File: src/rtl/add8_shared_sched.sv
// Two-requester arithmetic scheduler: a round-robin arbiter feeds one shared
// WIDTH-bit adder, sequenced through IDLE/PASS1/PASS2/HOLD with a held result.
module add8_shared_sched #(
  parameter int unsigned WIDTH = 8
) (
  input  logic             CLK,
  input  logic             ASYNCRESET,
  input  logic             req0_valid,
  output logic             req0_ready,
  input  logic [1:0]       req0_op,
  input  logic [WIDTH-1:0] req0_z,
  input  logic [WIDTH-1:0] req0_x,
  input  logic             req1_valid,
  output logic             req1_ready,
  input  logic [1:0]       req1_op,
  input  logic [WIDTH-1:0] req1_z,
  input  logic [WIDTH-1:0] req1_x,
  output logic             out_valid,
  input  logic             out_ready,
  output logic [WIDTH-1:0] out_a,
  output logic             out_id
);

  typedef enum logic [1:0] {
    IDLE  = 2'd0,
    PASS1 = 2'd1,
    PASS2 = 2'd2,
    HOLD  = 2'd3
  } state_t;

  typedef enum logic [1:0] {
    OP_ADD  = 2'b00,
    OP_SUB  = 2'b01,
    OP_TWO  = 2'b10,
    OP_ADDC = 2'b11
  } op_t;

  state_t           r_state;
  op_t              r_op;
  logic [WIDTH-1:0] r_z;
  logic [WIDTH-1:0] r_x;
  logic [WIDTH-1:0] r_acc;
  logic             r_id;
  logic             r_last_grant;

  logic             w_idle;
  logic             w_grant;
  logic             w_accept;
  logic [1:0]       w_in_op;
  logic [WIDTH-1:0] w_in_z;
  logic [WIDTH-1:0] w_in_x;
  logic [WIDTH-1:0] w_add_a;
  logic [WIDTH-1:0] w_add_b;
  logic             w_cin;
  logic [WIDTH-1:0] w_sum;

  // Ties go to the requester that did not win last; a lone requester always wins.
  always_comb begin
    w_grant = 1'b0;
    if (req0_valid && req1_valid)
      w_grant = ~r_last_grant;
    else if (req1_valid)
      w_grant = 1'b1;
  end

  always_comb begin
    w_idle     = (r_state == IDLE) && !ASYNCRESET;
    req0_ready = w_idle && req0_valid && !w_grant;
    req1_ready = w_idle && req1_valid &&  w_grant;
    w_accept   = req0_ready || req1_ready;
    w_in_op    = w_grant ? req1_op : req0_op;
    w_in_z     = w_grant ? req1_z  : req0_z;
    w_in_x     = w_grant ? req1_x  : req0_x;
  end

  // Operand steering for the single shared adder; PASS2 subtracts z from pass 1.
  always_comb begin
    w_add_a = r_z;
    w_add_b = r_x;
    w_cin   = 1'b0;
    if (r_state == PASS2) begin
      w_add_a = r_acc;
      w_add_b = ~r_z;
      w_cin   = 1'b1;
    end else begin
      case (r_op)
        OP_SUB: begin
          w_add_b = ~r_x;
          w_cin   = 1'b1;
        end
        OP_ADDC: w_cin = 1'b1;
        default: ;
      endcase
    end
  end

  always_comb begin
    w_sum = w_add_a + w_add_b + WIDTH'(w_cin);
  end

  always_ff @(posedge CLK or posedge ASYNCRESET) begin
    if (ASYNCRESET) begin
      r_state      <= IDLE;
      r_op         <= OP_ADD;
      r_z          <= '0;
      r_x          <= '0;
      r_acc        <= '0;
      r_id         <= 1'b0;
      r_last_grant <= 1'b1;
      out_valid    <= 1'b0;
      out_a        <= '0;
      out_id       <= 1'b0;
    end else begin
      case (r_state)
        IDLE: begin
          if (w_accept) begin
            r_op         <= op_t'(w_in_op);
            r_z          <= w_in_z;
            r_x          <= w_in_x;
            r_id         <= w_grant;
            r_last_grant <= w_grant;
            r_state      <= PASS1;
          end
        end
        PASS1: begin
          if (r_op == OP_TWO) begin
            r_acc   <= w_sum;
            r_state <= PASS2;
          end else begin
            out_a     <= w_sum;
            out_id    <= r_id;
            out_valid <= 1'b1;
            r_state   <= HOLD;
          end
        end
        PASS2: begin
          out_a     <= w_sum;
          out_id    <= r_id;
          out_valid <= 1'b1;
          r_state   <= HOLD;
        end
        HOLD: begin
          if (out_ready) begin
            out_valid <= 1'b0;
            r_state   <= IDLE;
          end
        end
        default: r_state <= IDLE;
      endcase
    end
  end

endmodule

File: config.mk
export PLATFORM = ihp-sg13g2
export DESIGN_NAME = add8_shared_sched
export DESIGN_NICKNAME = d
export VERILOG_FILES = /design/src/rtl/add8_shared_sched.sv
export SDC_FILE = /design/constraint.sdc
export NUM_CORES = 1
export LEC_CHECK = 0
export ABC_CLOCK_PERIOD_IN_PS = 1650
export BUFFER_PORTS_ARGS = -buffer_cell sg13g2_buf_2
export CORE_MARGIN = 22
export CORE_UTILIZATION = 40
export CTS_CLUSTER_SIZE = 6
export DETAILED_ROUTE_END_ITERATION = 6
export GPL_TIMING_DRIVEN = 0
export SETUP_SLACK_MARGIN = 0.5
export SYNTH_ARGS = -nofsm -noshare
export SYNTH_HDL_FRONTEND = slang
export SYNTH_SLANG_ARGS = --single-unit
File: constraint.sdc
create_clock -name CLK -period 1.65 [get_ports CLK]
set_input_delay 0.33 -clock CLK [delete_from_list [all_inputs] [get_ports CLK]]
set_output_delay 0.33 -clock CLK [all_outputs]
set_load 0.005 [all_outputs]
Word level (Yosys, flattened, before mapping)
Index checks and enable logic that the tools add are counted.
Widths: inputs -> output; s select.
{"block": "classes", "n_eq_ne": 9, "bitwise_logic": 3, "muxes": 21, "n_reduce_logical": 18, "add_sub_neg": 2}
{"op": "$mux 8", "n": 6}
{"op": "$not 8->8", "n": 2}
{"op": "$pmux 8 s2", "n": 1}
{"op": "$add 8x1->8", "n": 1}
{"op": "$add 8x8->8", "n": 1}
{"op": "$eq 2x2->1 const B", "n": 4}
{"op": "$mux 1", "n": 8}
{"op": "$pmux 2 s4", "n": 1}
{"op": "$reduce_and 2->1", "n": 4}
{"op": "$logic_and 1x1->1", "n": 6}
{"op": "$mux 2", "n": 3}
{"op": "$ne 2x2->1 const B", "n": 3}
{"op": "$eq 2x1->1 const B", "n": 2}
{"op": "$pmux 1 s3", "n": 1}
{"op": "$reduce_and 3->1", "n": 1}
{"op": "$reduce_bool 3->1", "n": 1}
{"op": "$logic_not 1->1", "n": 2}
{"op": "$logic_not 2->1", "n": 1}
{"op": "$pmux 1 s2", "n": 1}
{"op": "$reduce_bool 2->1", "n": 1}
{"op": "$reduce_or 2->1", "n": 1}
{"op": "$logic_or 1x1->1", "n": 1}
{"op": "$not 1->1", "n": 1}
{"block": "totals", "elab_cells": 63, "ff_bits": 40, "inputBits": 41, "out_inout_bits": 12}

Depth between registers and ports, before layout
Gate-level depths: netlist of run 1.
{"block": "logic_depth", "word_depth": 7, "ltp_mapped": 11, "ltp_nobuf": 9}

Least setup slack after synthesis of run 1
Ideal clock, no wire load.
{"block": "synth_timing", "path_kind": "register -> register", "startpoint": "register r_op[0]", "endpoint": "register out_a[6]", "period_less_slack_ns": 1.617, "path_stages_with_launch": 12, "n_path_buf": 2, "setup_slack_ns": 0.033, "t_arrival_ns": 1.492, "cell_sequence": "dfrbpq_1 > nor2b_2 > buf_8 > xnor2_1 > nand4_1 > a21o_1 > a221oi_1 > or3_1 > a221oi_1 > buf_4 > a221oi_1 > o21ai_1"}
{"block": "synth_via", "elab_chain_cells": 7, "word_cells_on_any_way": 14, "classes_between": "2 x add/sub; 4 x eq/ne; 6 x mux; 2 x reduce/logical"}
{"item": "start: declaration", "line_no": "39", "rtl": "op_t r_op;"}
{"item": "start signal: assignment", "line_no": "117", "rtl": "r_op <= op_t'(w_in_op);"}
{"item": "$eq 2x1->1 or $eq 2x2->1 (tied branches)", "line_no": "86", "rtl": "case (r_op)"}
{"item": "$mux 8 or $reduce_or 2->1 (tied branches)"}
{"item": "$mux 8 or $mux 1 (tied branches)", "line_no": "81, 86"}
{"item": "$add 8x8->8 or $mux 1 (tied branches)", "line_no": "98, 81"}
{"item": "$add 8x1->8", "line_no": "98", "rtl": "w_sum = w_add_a + w_add_b + WIDTH'(w_cin);"}
{"item": "$mux 8", "line_no": "126", "rtl": "if (r_op == OP_TWO) begin"}
{"item": "$pmux 8 s2", "line_no": "114", "rtl": "case (r_state)"}
{"item": "end signal: assignment", "line_no": "130", "rtl": "out_a <= w_sum;"}
{"item": "end signal: assignment", "line_no": "137", "rtl": "out_a <= w_sum;"}
{"item": "end: declaration", "line_no": "20", "rtl": "output logic [WIDTH-1:0] out_a,"}
Parallel ways exist; a longest one is shown, timed or not. The select of a mux whose other input is x is not followed.
A chain may end at the register's enable or synchronous reset.

Final worst setup path of run 1
{"block": "layout_timing", "startpoint": "register r_z[1]", "endpoint": "register out_a[6]"}
{"block": "layout_via", "elab_chain_cells": 6, "word_cells_on_any_way": 7, "classes_between": "2 x add/sub; 4 x mux; 1 x bitwise"}
{"item": "start: declaration", "line_no": "40", "rtl": "logic [WIDTH-1:0] r_z;"}
{"item": "start signal: assignment", "line_no": "118", "rtl": "r_z <= w_in_z;"}
{"item": "$not 8->8", "line_no": "83", "rtl": "w_add_b = ~r_z;"}
{"item": "$mux 8", "line_no": "81", "rtl": "if (r_state == PASS2) begin"}
{"item": "$add 8x8->8 *", "line_no": "98"}
{"item": "$add 8x1->8 *", "line_no": "98"}
{"item": "$mux 8", "line_no": "126"}
{"item": "$pmux 8 s2 *", "line_no": "114"}
Mark *: on every way between the ends. The rest lies on a longest branch, timed or not. The select of a mux whose other input is x is not followed.

==> metrics.cfg, run 1 <==
[sta]
fmax_mhz = 572
finClkSkew_ns = 0.00661
setup_viol = 6
hold_viol_final = 0
rsz0062_at_grt = yes
slew_viol_final = 0
worst_slew_pin_slew_ns = 0.251
period_needed_ns = 1.75
post-route-period-util_pct = 106
drv_fanout = 0
relSlewSlack_pct = 90.0
fin_ws_ns = -0.0975
tns_ns = -0.421

[synth]
yosysMostFrequentCell = dfrbpq_1
synth-compound-area-share_pct = 13.8
synth_area_leaders = dfrbpq_1 (44%), mux2_1 (9.4%), nand2_1 (6.2%), xnor2_1 (4.6%), o21ai_1 (4.5%)
ys_seq_area_share_pct = 44.0
muxShareOfSynthArea_pct = 9.82
yosys.area.top_type = dfrbpq_1
synthFlopType = dfrbpq_1
synth_xor_area_share_pct = 7.82
ys.warnings.count = 1
synthSimpleGateAreaFrac_pct = 19.1
synthCells = 267
synth_comb_area_leader = simple AND/OR/NAND/NOR gates
syn_nets = 308
avgSynthCellArea_sq_um = 16.7
synth_seq_cells = 40
synth_commonest_cells = dfrbpq_1 (40), nand2_1 (38), mux2_1 (23)
yosys.cell_types.count = 30
synth_top_area_share_pct = 44.0
netlist_area_sq_um = 4450

[setup_path]
cp_num_buf_inv = 3
cp_max_fo = 8
r2r_cells = 11
cp_num_cells = 11
crit_chain = buf_16, buf_16, o21ai_1, nand4_1, a21o_1, a221oi_1, or3_1, a221oi_1, buf_4, a221oi_1, o21ai_1
crit_path_start_kind = register
crit_path_max_incr_delay_ns = 0.25
worstSetupEndpointType = register
worstSetupPathType = reg2reg
cp_slowest_cell = a221oi_1
cp.arrival_ns = 1.86
crit_top_cell = a221oi_1
required_ns = 1.76
cp_top_family = compound AO/OA/AOI/OAI gates

[floorplan]
die_x_um = 150
start_util_pct = 41.5
tap_cells = 0
core_sq_um = 10700
pin_count = 53
die_h_um = 150
die-area_sq_um = 22400
rows = 27

[placement]
hpwlAfterDp_um = 7490
io_buffer_count = 52
gp_congestion = 0.567
dp_cells = 338

[hold_path]
hp-class = in2reg
holdPathStages = 3

[clock_network]
clock_path_buffers = 2
numClockSinks = 40
clkTransAtPathRegs_ns = 0.05
cts_hold_buf = 0
cts_root_buf = buf_4
clk_latency_ns = 0.23
cts_tree = built
numCtsBuffers = 9
htreeDepth = 3

[status]
outcome = finished, violations left
violations = negative setup slack

[drt]
drcViolationCount = 0
routed_wl_um = 11200
drtAntennaViolNets = 0
drt_first_pass_iters = 4
avgViaCountPerCell = 5.88
num_vias = 2440
wl_per_cell_um = 27.0
drt_iter0_markers = 172

[global_routing]
grt_max_degree = 9
grt_use_total_pct = 6.63
grt_pass1_wl_um = 16300
overflow = 0
antenna_found_initial = 0
grt_pass1_vias = 2435

[finish]
n_antenna_cell = 0
fin_cells = 415
drive_gt1_share_pct = 34.0
fin_nets = 451
area_growth_pct = 42.5

[power_and_ir_drop]
p_leak_nw = 329
ir_worst_vdd_mv = 10.1
p_total_w = 0.00618
p_per_area_nw_per_um2 = 974

[flow_run]
maxCapViolCount = 0

## worst register-to-register path, stage delays in order, from the launching register on
cell	delay (ns)
dfrbpq_2	0.20
buf_16	0.08
buf_16	0.07
o21ai_1	0.15
nand4_1	0.15
a21o_1	0.15
a221oi_1	0.25
or3_1	0.17
a221oi_1	0.09
buf_4	0.12
a221oi_1	0.14
o21ai_1	0.07
## sequential cells by signal, indices dropped and copies added, names as in the netlist
signal and count:
out_a 8, out_id 1, out_valid 1, r_acc 8
r_id 1, r_last_grant 1, r_op 2, r_state 2
r_x 8, r_z 8
## cell families after synthesis
family | Yosys count
buffers and inverters | 21
muxes | 24
and+or+nand+nor | 99
AOI/OAI and AO/OA | 59
xor gates and xnor gates | 24
DFF | 40
## metal layers
layer | wire, um | up-vias | global-route usage [%]
Metal5 | 0 | - | 0
Metal4 | 708 | 0 | 0.484
Metal3 | 4830 | 84 | 10.2
Metal2 | 5680 | 1100 | 16.7
Metal1 | - | 1256 | -
## metrics by stage
stage | cell area (sq um) | worst slack, ns | util (%) | hold slack, ns
after detailed placement | 5080 | -0.187 | 47.3 | 0.277
after global placement | 4940 | -0.0768 | 46.1 | 0.273
after floorplan | 4470 | 0.0681 | - | 0.262
after CTS | 5950 | -0.0287 | 55.5 | 0.241
after global routing | 6340 | -0.185 | 59.1 | 0.252
final | 6340 | -0.0975 | 59.1 | 0.263
## cell type report
| cell class | count | area (sq um) |
|---|---|---|
| buffer | 13 | 227 |
| clock buffer | 16 | 181 |
| fill | 562 | 4380 |
| inverter | 8 | 45.4 |
| multi-input combinational | 206 | 2310 |
| sequential | 40 | 1970 |
| timing repair buffer | 132 | 1610 |
## power by group
| group | switching, W | internal [W] |
|---|---|---|
| logic | 0.00154 | 0.00188 |
| registers | 0.000257 | 0.00201 |
| clock network | 0.000248 | 0.000248 |
| total | 0.00204 | 0.00414 |
## layout by cell type (no fill, tap or decap), types with 6 or more instances in the layout
master,n
a21oi_1,10
a221oi_1,6
a22oi_1,13
and2_1,6
buf_1,46
buf_16,7
buf_2,73
buf_4,13
buf_8,22
dfrbpq_1,34
dfrbpq_2,6
inv_1,7
mux2_1,23
nand2_1,36
nand3b_1,6
nor2_1,13
nor2_2,6
o21ai_1,22
xnor2_1,14
xor2_1,10
## path summary, 6_finish.rpt
path / startpoint / to / slack (ns)
max in group asynchronous: ASYNCRESET / out_valid$_DFFE_PP0P_ / 0.57
min in group asynchronous: ASYNCRESET / r_acc[7]$_DFFE_PP0P_ / 0.51
worst min-delay path: req0_x[0] / r_x[0]$_DFFE_PP0P_ / 0.26
worst max-delay path: r_z[1]$_DFFE_PP0P_ / out_a[6]$_DFFE_PP0P_ / -0.1
worst max register to register: r_z[1]$_DFFE_PP0P_ / out_a[6]$_DFFE_PP0P_ / -0.1
worst min register to register: out_a[5]$_DFFE_PP0P_ / out_a[5]$_DFFE_PP0P_ / 0.29
## what timing repair did
item / 4_1_cts / 5_1_grt
setup endpoints to repair: 45 / 49
pin swaps: 31 / 37
gates resized for setup: 62 / 41
setup buffers: 46 / 15
Note: power is estimated with default switching activity, not from simulation.
==> run 2, diff against run 1 <==
Settings changed: PLACE_DENSITY from default to 0.68.
==> run 2 against run 1 <==
Combinational power fell by 6%. Clock power fell by 1%. Highest routed layer unchanged. Critical path depth unchanged. Maximum frequency is 2.9% higher. Critical endpoint is now r_acc[6]$_DFFE_PP0P_. The run still ends with negative setup slack unresolved. Total power fell by 3.4%. Clock-buffer cell count stayed put. Largest power group unchanged.
==> metrics.cfg, run 2 (synthesis results as in run 1) <==
[status]
outcome = finished, violations left
violations = negative setup slack

[finish]
nFillCells = 597
fin_nets = 442
fin_cells = 406
final_cell_mix = buf_2 (69), buf_1 (53), nand2_1 (37)
design_area_sq_um = 6020
n_antenna_cell = 0
drive_gt1_share_pct = 30.5
layout_commonest_cell = buf_2
area_growth_pct = 35.2

[clock_network]
htreeDepth = 3
cts_root_buf = buf_4
clkTransAtPathRegs_ns = 0.05
clk_latency_ns = 0.23
numClockSinks = 40
numCtsBuffers = 9
clock_path_buffers = 2
cts_tree = built

[placement]
gp_congestion = 0.582
dpl-instance-area_sq_um = 5080
dp_cells = 338
io_buffer_count = 52
post-place-ws_ns = -0.158
hpwlAfterDp_um = 7450

[power_and_ir_drop]
p_leak_nw = 338
p_per_area_nw_per_um2 = 992
p_total_w = 0.00597
ir_worst_vdd_mv = 9.99

[sta]
relSlewSlack_pct = 89.6
worst_slew_pin_slew_ns = 0.262
drv_fanout = 0
period_needed_ns = 1.70
setup_viol = 5
hold_viol_final = 0
slew_viol_final = 0
finClkSkew_ns = 0.0110
fin_ws_ns = -0.0482
post-route-period-util_pct = 103
tns_ns = -0.141
rsz0062_at_grt = yes
fmax_mhz = 589

[drt]
avgViaCountPerCell = 5.94
wl_per_cell_um = 25.2
drtAntennaViolNets = 0
routed_wl_um = 10200
drt_first_pass_iters = 4
drt_iter0_markers = 135
num_vias = 2411
drcViolationCount = 0

[setup_path]
worstSetupEndpointType = register
crit_chain = nor2b_2, buf_8, a22oi_1, nand4_1, a21o_1, a221oi_1, or3_1, a221oi_1, buf_4, a221oi_1, nand2b_1
cp_top_family = compound AO/OA/AOI/OAI gates
cp_slowest_cell = a221oi_1
cp_max_fo = 8
crit_top_cell = a221oi_1
crit_path_start_kind = register
required_ns = 1.76
cp.arrival_ns = 1.81
crit_path_max_incr_delay_ns = 0.23
cp_num_buf_inv = 2
worstSetupPathType = reg2reg

[flow_run]
maxCapViolCount = 0

[floorplan]
start_util_pct = 41.5
rows = 27
die_h_um = 150
die_x_um = 150
die-area_sq_um = 22400
tap_cells = 0
core_sq_um = 10700
pin_count = 53

[global_routing]
grt_pass1_vias = 2358
overflow = 0
antenna_found_initial = 0
grt_max_degree = 9
grt_pass1_wl_um = 14800
grt_use_total_pct = 6.06

[hold_path]
hp-class = in2reg

[run 2: changes by cell type in the layout (fill, tap and decap cells not counted), moves of 2 or more]
cell,before,now
buf_1,46,53
buf_16,7,5
buf_2,73,69
buf_8,22,11
[run 2: final timing paths]
check	startpoint	end	slack, ns	cells after the start
max	r_op[0]$_DFFE_PP0P_	r_acc[6]$_DFFE_PP0P_	-0.05	11
min	req0_z[2]	r_z[2]$_DFFE_PP0P_	0.26	3
max reg2reg	r_op[0]$_DFFE_PP0P_	r_acc[6]$_DFFE_PP0P_	-0.05	11
min reg2reg	out_a[3]$_DFFE_PP0P_	out_a[3]$_DFFE_PP0P_	0.28	2
max in group asynchronous	ASYNCRESET	r_id$_DFFE_PP0P_	0.55	5
min in group asynchronous	ASYNCRESET	r_acc[1]$_DFFE_PP0P_	0.59	3
[run 2: repair_timing]
item | in CTS | in global routing
hold endpoints to repair | 0 | 0
setup endpoints to repair | 53 | 39
hold buffers | 0 | 0
resized for setup | 42 | 25
pin swaps | 25 | 39
setup buffers | 32 | 20
cloned | 0 | 0
[run 2: stage by stage]
step           utilization, %  hold slack, ns
2_1_floorplan               -           0.262
3_3_place_gp             46.1           0.273
3_5_place_dp             47.3           0.276
4_1_cts                  53.0           0.247
5_1_grt                  56.1           0.242
6_report                 56.1           0.264
[run 2: layout make-up]
class,instances,area [sq um],area share [%]
Multi-Input combinational cell,206,2300,38.3
Sequential cell,40,1970,32.7
Timing Repair Buffer,123,1310,21.7
Buffer,13,212,3.53
Clock buffer,16,181,3.01
Inverter,8,45.4,0.753
[run 2: metal layers]
| metal | global-route usage [%] | share of wire, % | up-vias | routed length, um |
|---|---|---|---|---|
| Metal5 | 0 | 0 | - | 0 |
| Metal4 | 0.0631 | 3.2 | 0 | 328 |
| Metal3 | 10.7 | 49 | 79 | 5000 |
| Metal2 | 13.9 | 48 | 1091 | 4900 |
| Metal1 | - | - | 1241 | - |
[run 2: worst reg2reg max path, delay by kind of cell, from the launching register on]
family | cells | stage delay, ns
AO/OA/AOI/OAI | 5 | 0.74
buffers and inverters | 2 | 0.20
flip-flops | 1 | 0.19
AND/OR/NAND/NOR | 4 | 0.47
[run 2: where the power goes]
part	switching [W]	internal [W]
Combinational	0.00146	0.00175
Sequential	0.000256	0.00201
Clock	0.000242	0.000248
==> run 3, diff against run 2 <==
--- a/constraint.sdc
+++ b/constraint.sdc
@@ -3,2 +3,2 @@
 set_output_delay 0.33 -clock CLK [all_outputs]
-set_load 0.005 [all_outputs]
+set_load 0.05 [all_outputs]
==> run 3 against run 2 <==
The flow still finishes with violations (negative setup slack). Register-to-register slack got worse by 0.02 ns. Die area unchanged. Highest routed layer is now Metal5. First-iteration DRC count is 8.9% higher. Clock-buffer cell count unchanged. Critical endpoint unchanged. Clock power is 3% lower. Critical path type unchanged.
==> metrics.cfg, run 3 (synthesis results as in run 1) <==
[flow_run]
maxCapViolCount = 0

[finish]
fin_nets = 443
layout_commonest_cell = buf_2
area_growth_pct = 40.3
drive_gt1_share_pct = 31.2
n_antenna_cell = 0
final_cell_mix = buf_2 (60), buf_1 (56), nand2_1 (35)
fin_util_pct = 58.2
nFillCells = 548

[drt]
avgViaCountPerCell = 5.98
routed_wl_um = 10400
drt_iter0_markers = 147
wl_metal2_um = 4980
dr.max_layer_used = Metal5
wl_per_cell_um = 25.6
num_vias = 2435
drcViolationCount = 0
wl_metal3_um = 4740
drtAntennaViolNets = 0
drt_first_pass_iters = 4
wl_metal4_um = 682

[power_and_ir_drop]
p_leak_nw = 337
p_total_w = 0.00622
ir_worst_vdd_mv = 8.13
p_per_area_nw_per_um2 = 997

[floorplan]
pin_count = 53
tap_cells = 0
die_x_um = 150
start_util_pct = 41.5
rows = 27
core_sq_um = 10700
die-area_sq_um = 22400
die_h_um = 150

[sta]
setup_viol = 5
post-route-period-util_pct = 104
hold_viol_final = 0
worst_hold_slack_ns = 0.268
fin_ws_ns = -0.0666
rsz0062_at_grt = yes
relSlewSlack_pct = 90.0
finClkSkew_ns = 0.00691
worst_slew_pin_slew_ns = 0.251
period_needed_ns = 1.72
fmax_mhz = 583
drv_fanout = 0
slew_viol_final = 0

[global_routing]
antenna_found_initial = 0
grt_use_total_pct = 6.37
grt_pass1_wl_um = 15400
overflow = 0
grt_max_degree = 9
grt_pass1_vias = 2347

[clock_network]
clock_path_buffers = 2
numClockSinks = 40
numCtsBuffers = 9
cts_tree = built
clkTransAtPathRegs_ns = 0.05
htreeDepth = 3
cts_hold_buf = 0
cts_root_buf = buf_4
clk_latency_ns = 0.22

[hold_path]
hp-class = in2reg

[status]
violations = negative setup slack
outcome = finished, violations left

[placement]
io_buffer_count = 52
post-place-ws_ns = -0.165
gp_congestion = 0.561
hpwlAfterDp_um = 7410

[setup_path]
cp_max_fo = 8
worstSetupPathType = reg2reg
crit_path_start_kind = register
required_ns = 1.76
worstSetupEndpointType = register
cp.arrival_ns = 1.82

==> run 3: worst max-delay path, stage by stage (launching register included) <==
cell      delay [ns]
dfrbpq_2        0.20
buf_16          0.08
buf_16          0.07
o21ai_1         0.14
nand4_1         0.14
a21o_1          0.16
a221oi_1        0.24
or3_1           0.16
a221oi_1        0.09
buf_4           0.12
a221oi_1        0.14
nand2b_1        0.08
==> run 3: timing repair <==
item                                    4_1_cts  5_1_grt
setup buffers                                30       22
pin swaps                                    25       26
resized for setup                            52       32
hold endpoints to repair                      0        0
endpoints found under the setup margin       40       38
==> run 3: routing by layer <==
| layer | track usage, % | vias to the layer above |
|---|---|---|
| Metal1 | - | 1235 |
| Metal2 | 15.0 | 1107 |
| Metal3 | 10.5 | 91 |
| Metal4 | 0.505 | 2 |
| Metal5 | 0 | - |
==> run 3: path summary, 6_finish.rpt <==
path / startpoint / end / slack, ns / depth (start not counted)
worst max-delay path: r_z[1]$_DFFE_PP0P_ / r_acc[6]$_DFFE_PP0P_ / -0.07 / 11
worst min-delay path: req0_x[1] / r_x[1]$_DFFE_PP0P_ / 0.27 / 3
worst max register to register: r_z[1]$_DFFE_PP0P_ / r_acc[6]$_DFFE_PP0P_ / -0.07 / 11
worst min register to register: out_a[3]$_DFFE_PP0P_ / out_a[3]$_DFFE_PP0P_ / 0.28 / 2
max in group asynchronous: ASYNCRESET / out_a[1]$_DFFE_PP0P_ / 0.55 / 5
min in group asynchronous: ASYNCRESET / r_acc[7]$_DFFE_PP0P_ / 0.51 / 3
==> run 3: final cells by class <==
cell class / count / area (sq um) / area share (%)
plain buffers: 13 / 250 / 4.01
clock buffers: 16 / 181 / 2.91
inverters: 8 / 58.1 / 0.930
multi-input cells: 206 / 2320 / 37.2
flip-flops and latches: 40 / 1970 / 31.6
repair buffers: 124 / 1460 / 23.4
==> run 3: report_power, final <==
part	switching [W]	internal [W]	total [W]
sequential	0.000265	0.00201	0.00227
clock	0.000228	0.000248	0.000475
combinational	0.00167	0.00181	0.00348
total	0.00216	0.00406	0.00622
==> run 3: metrics by stage <==
stage          cell area (sq um)  std cells  TNS [ns]
2_1_floorplan               4500        267         0
3_3_place_gp                4980        319    -0.216
3_5_place_dp                5120        339    -0.693
4_1_cts                     5870        385   -0.0206
5_1_grt                     6250        407    -0.716
6_report                    6250        407    -0.155
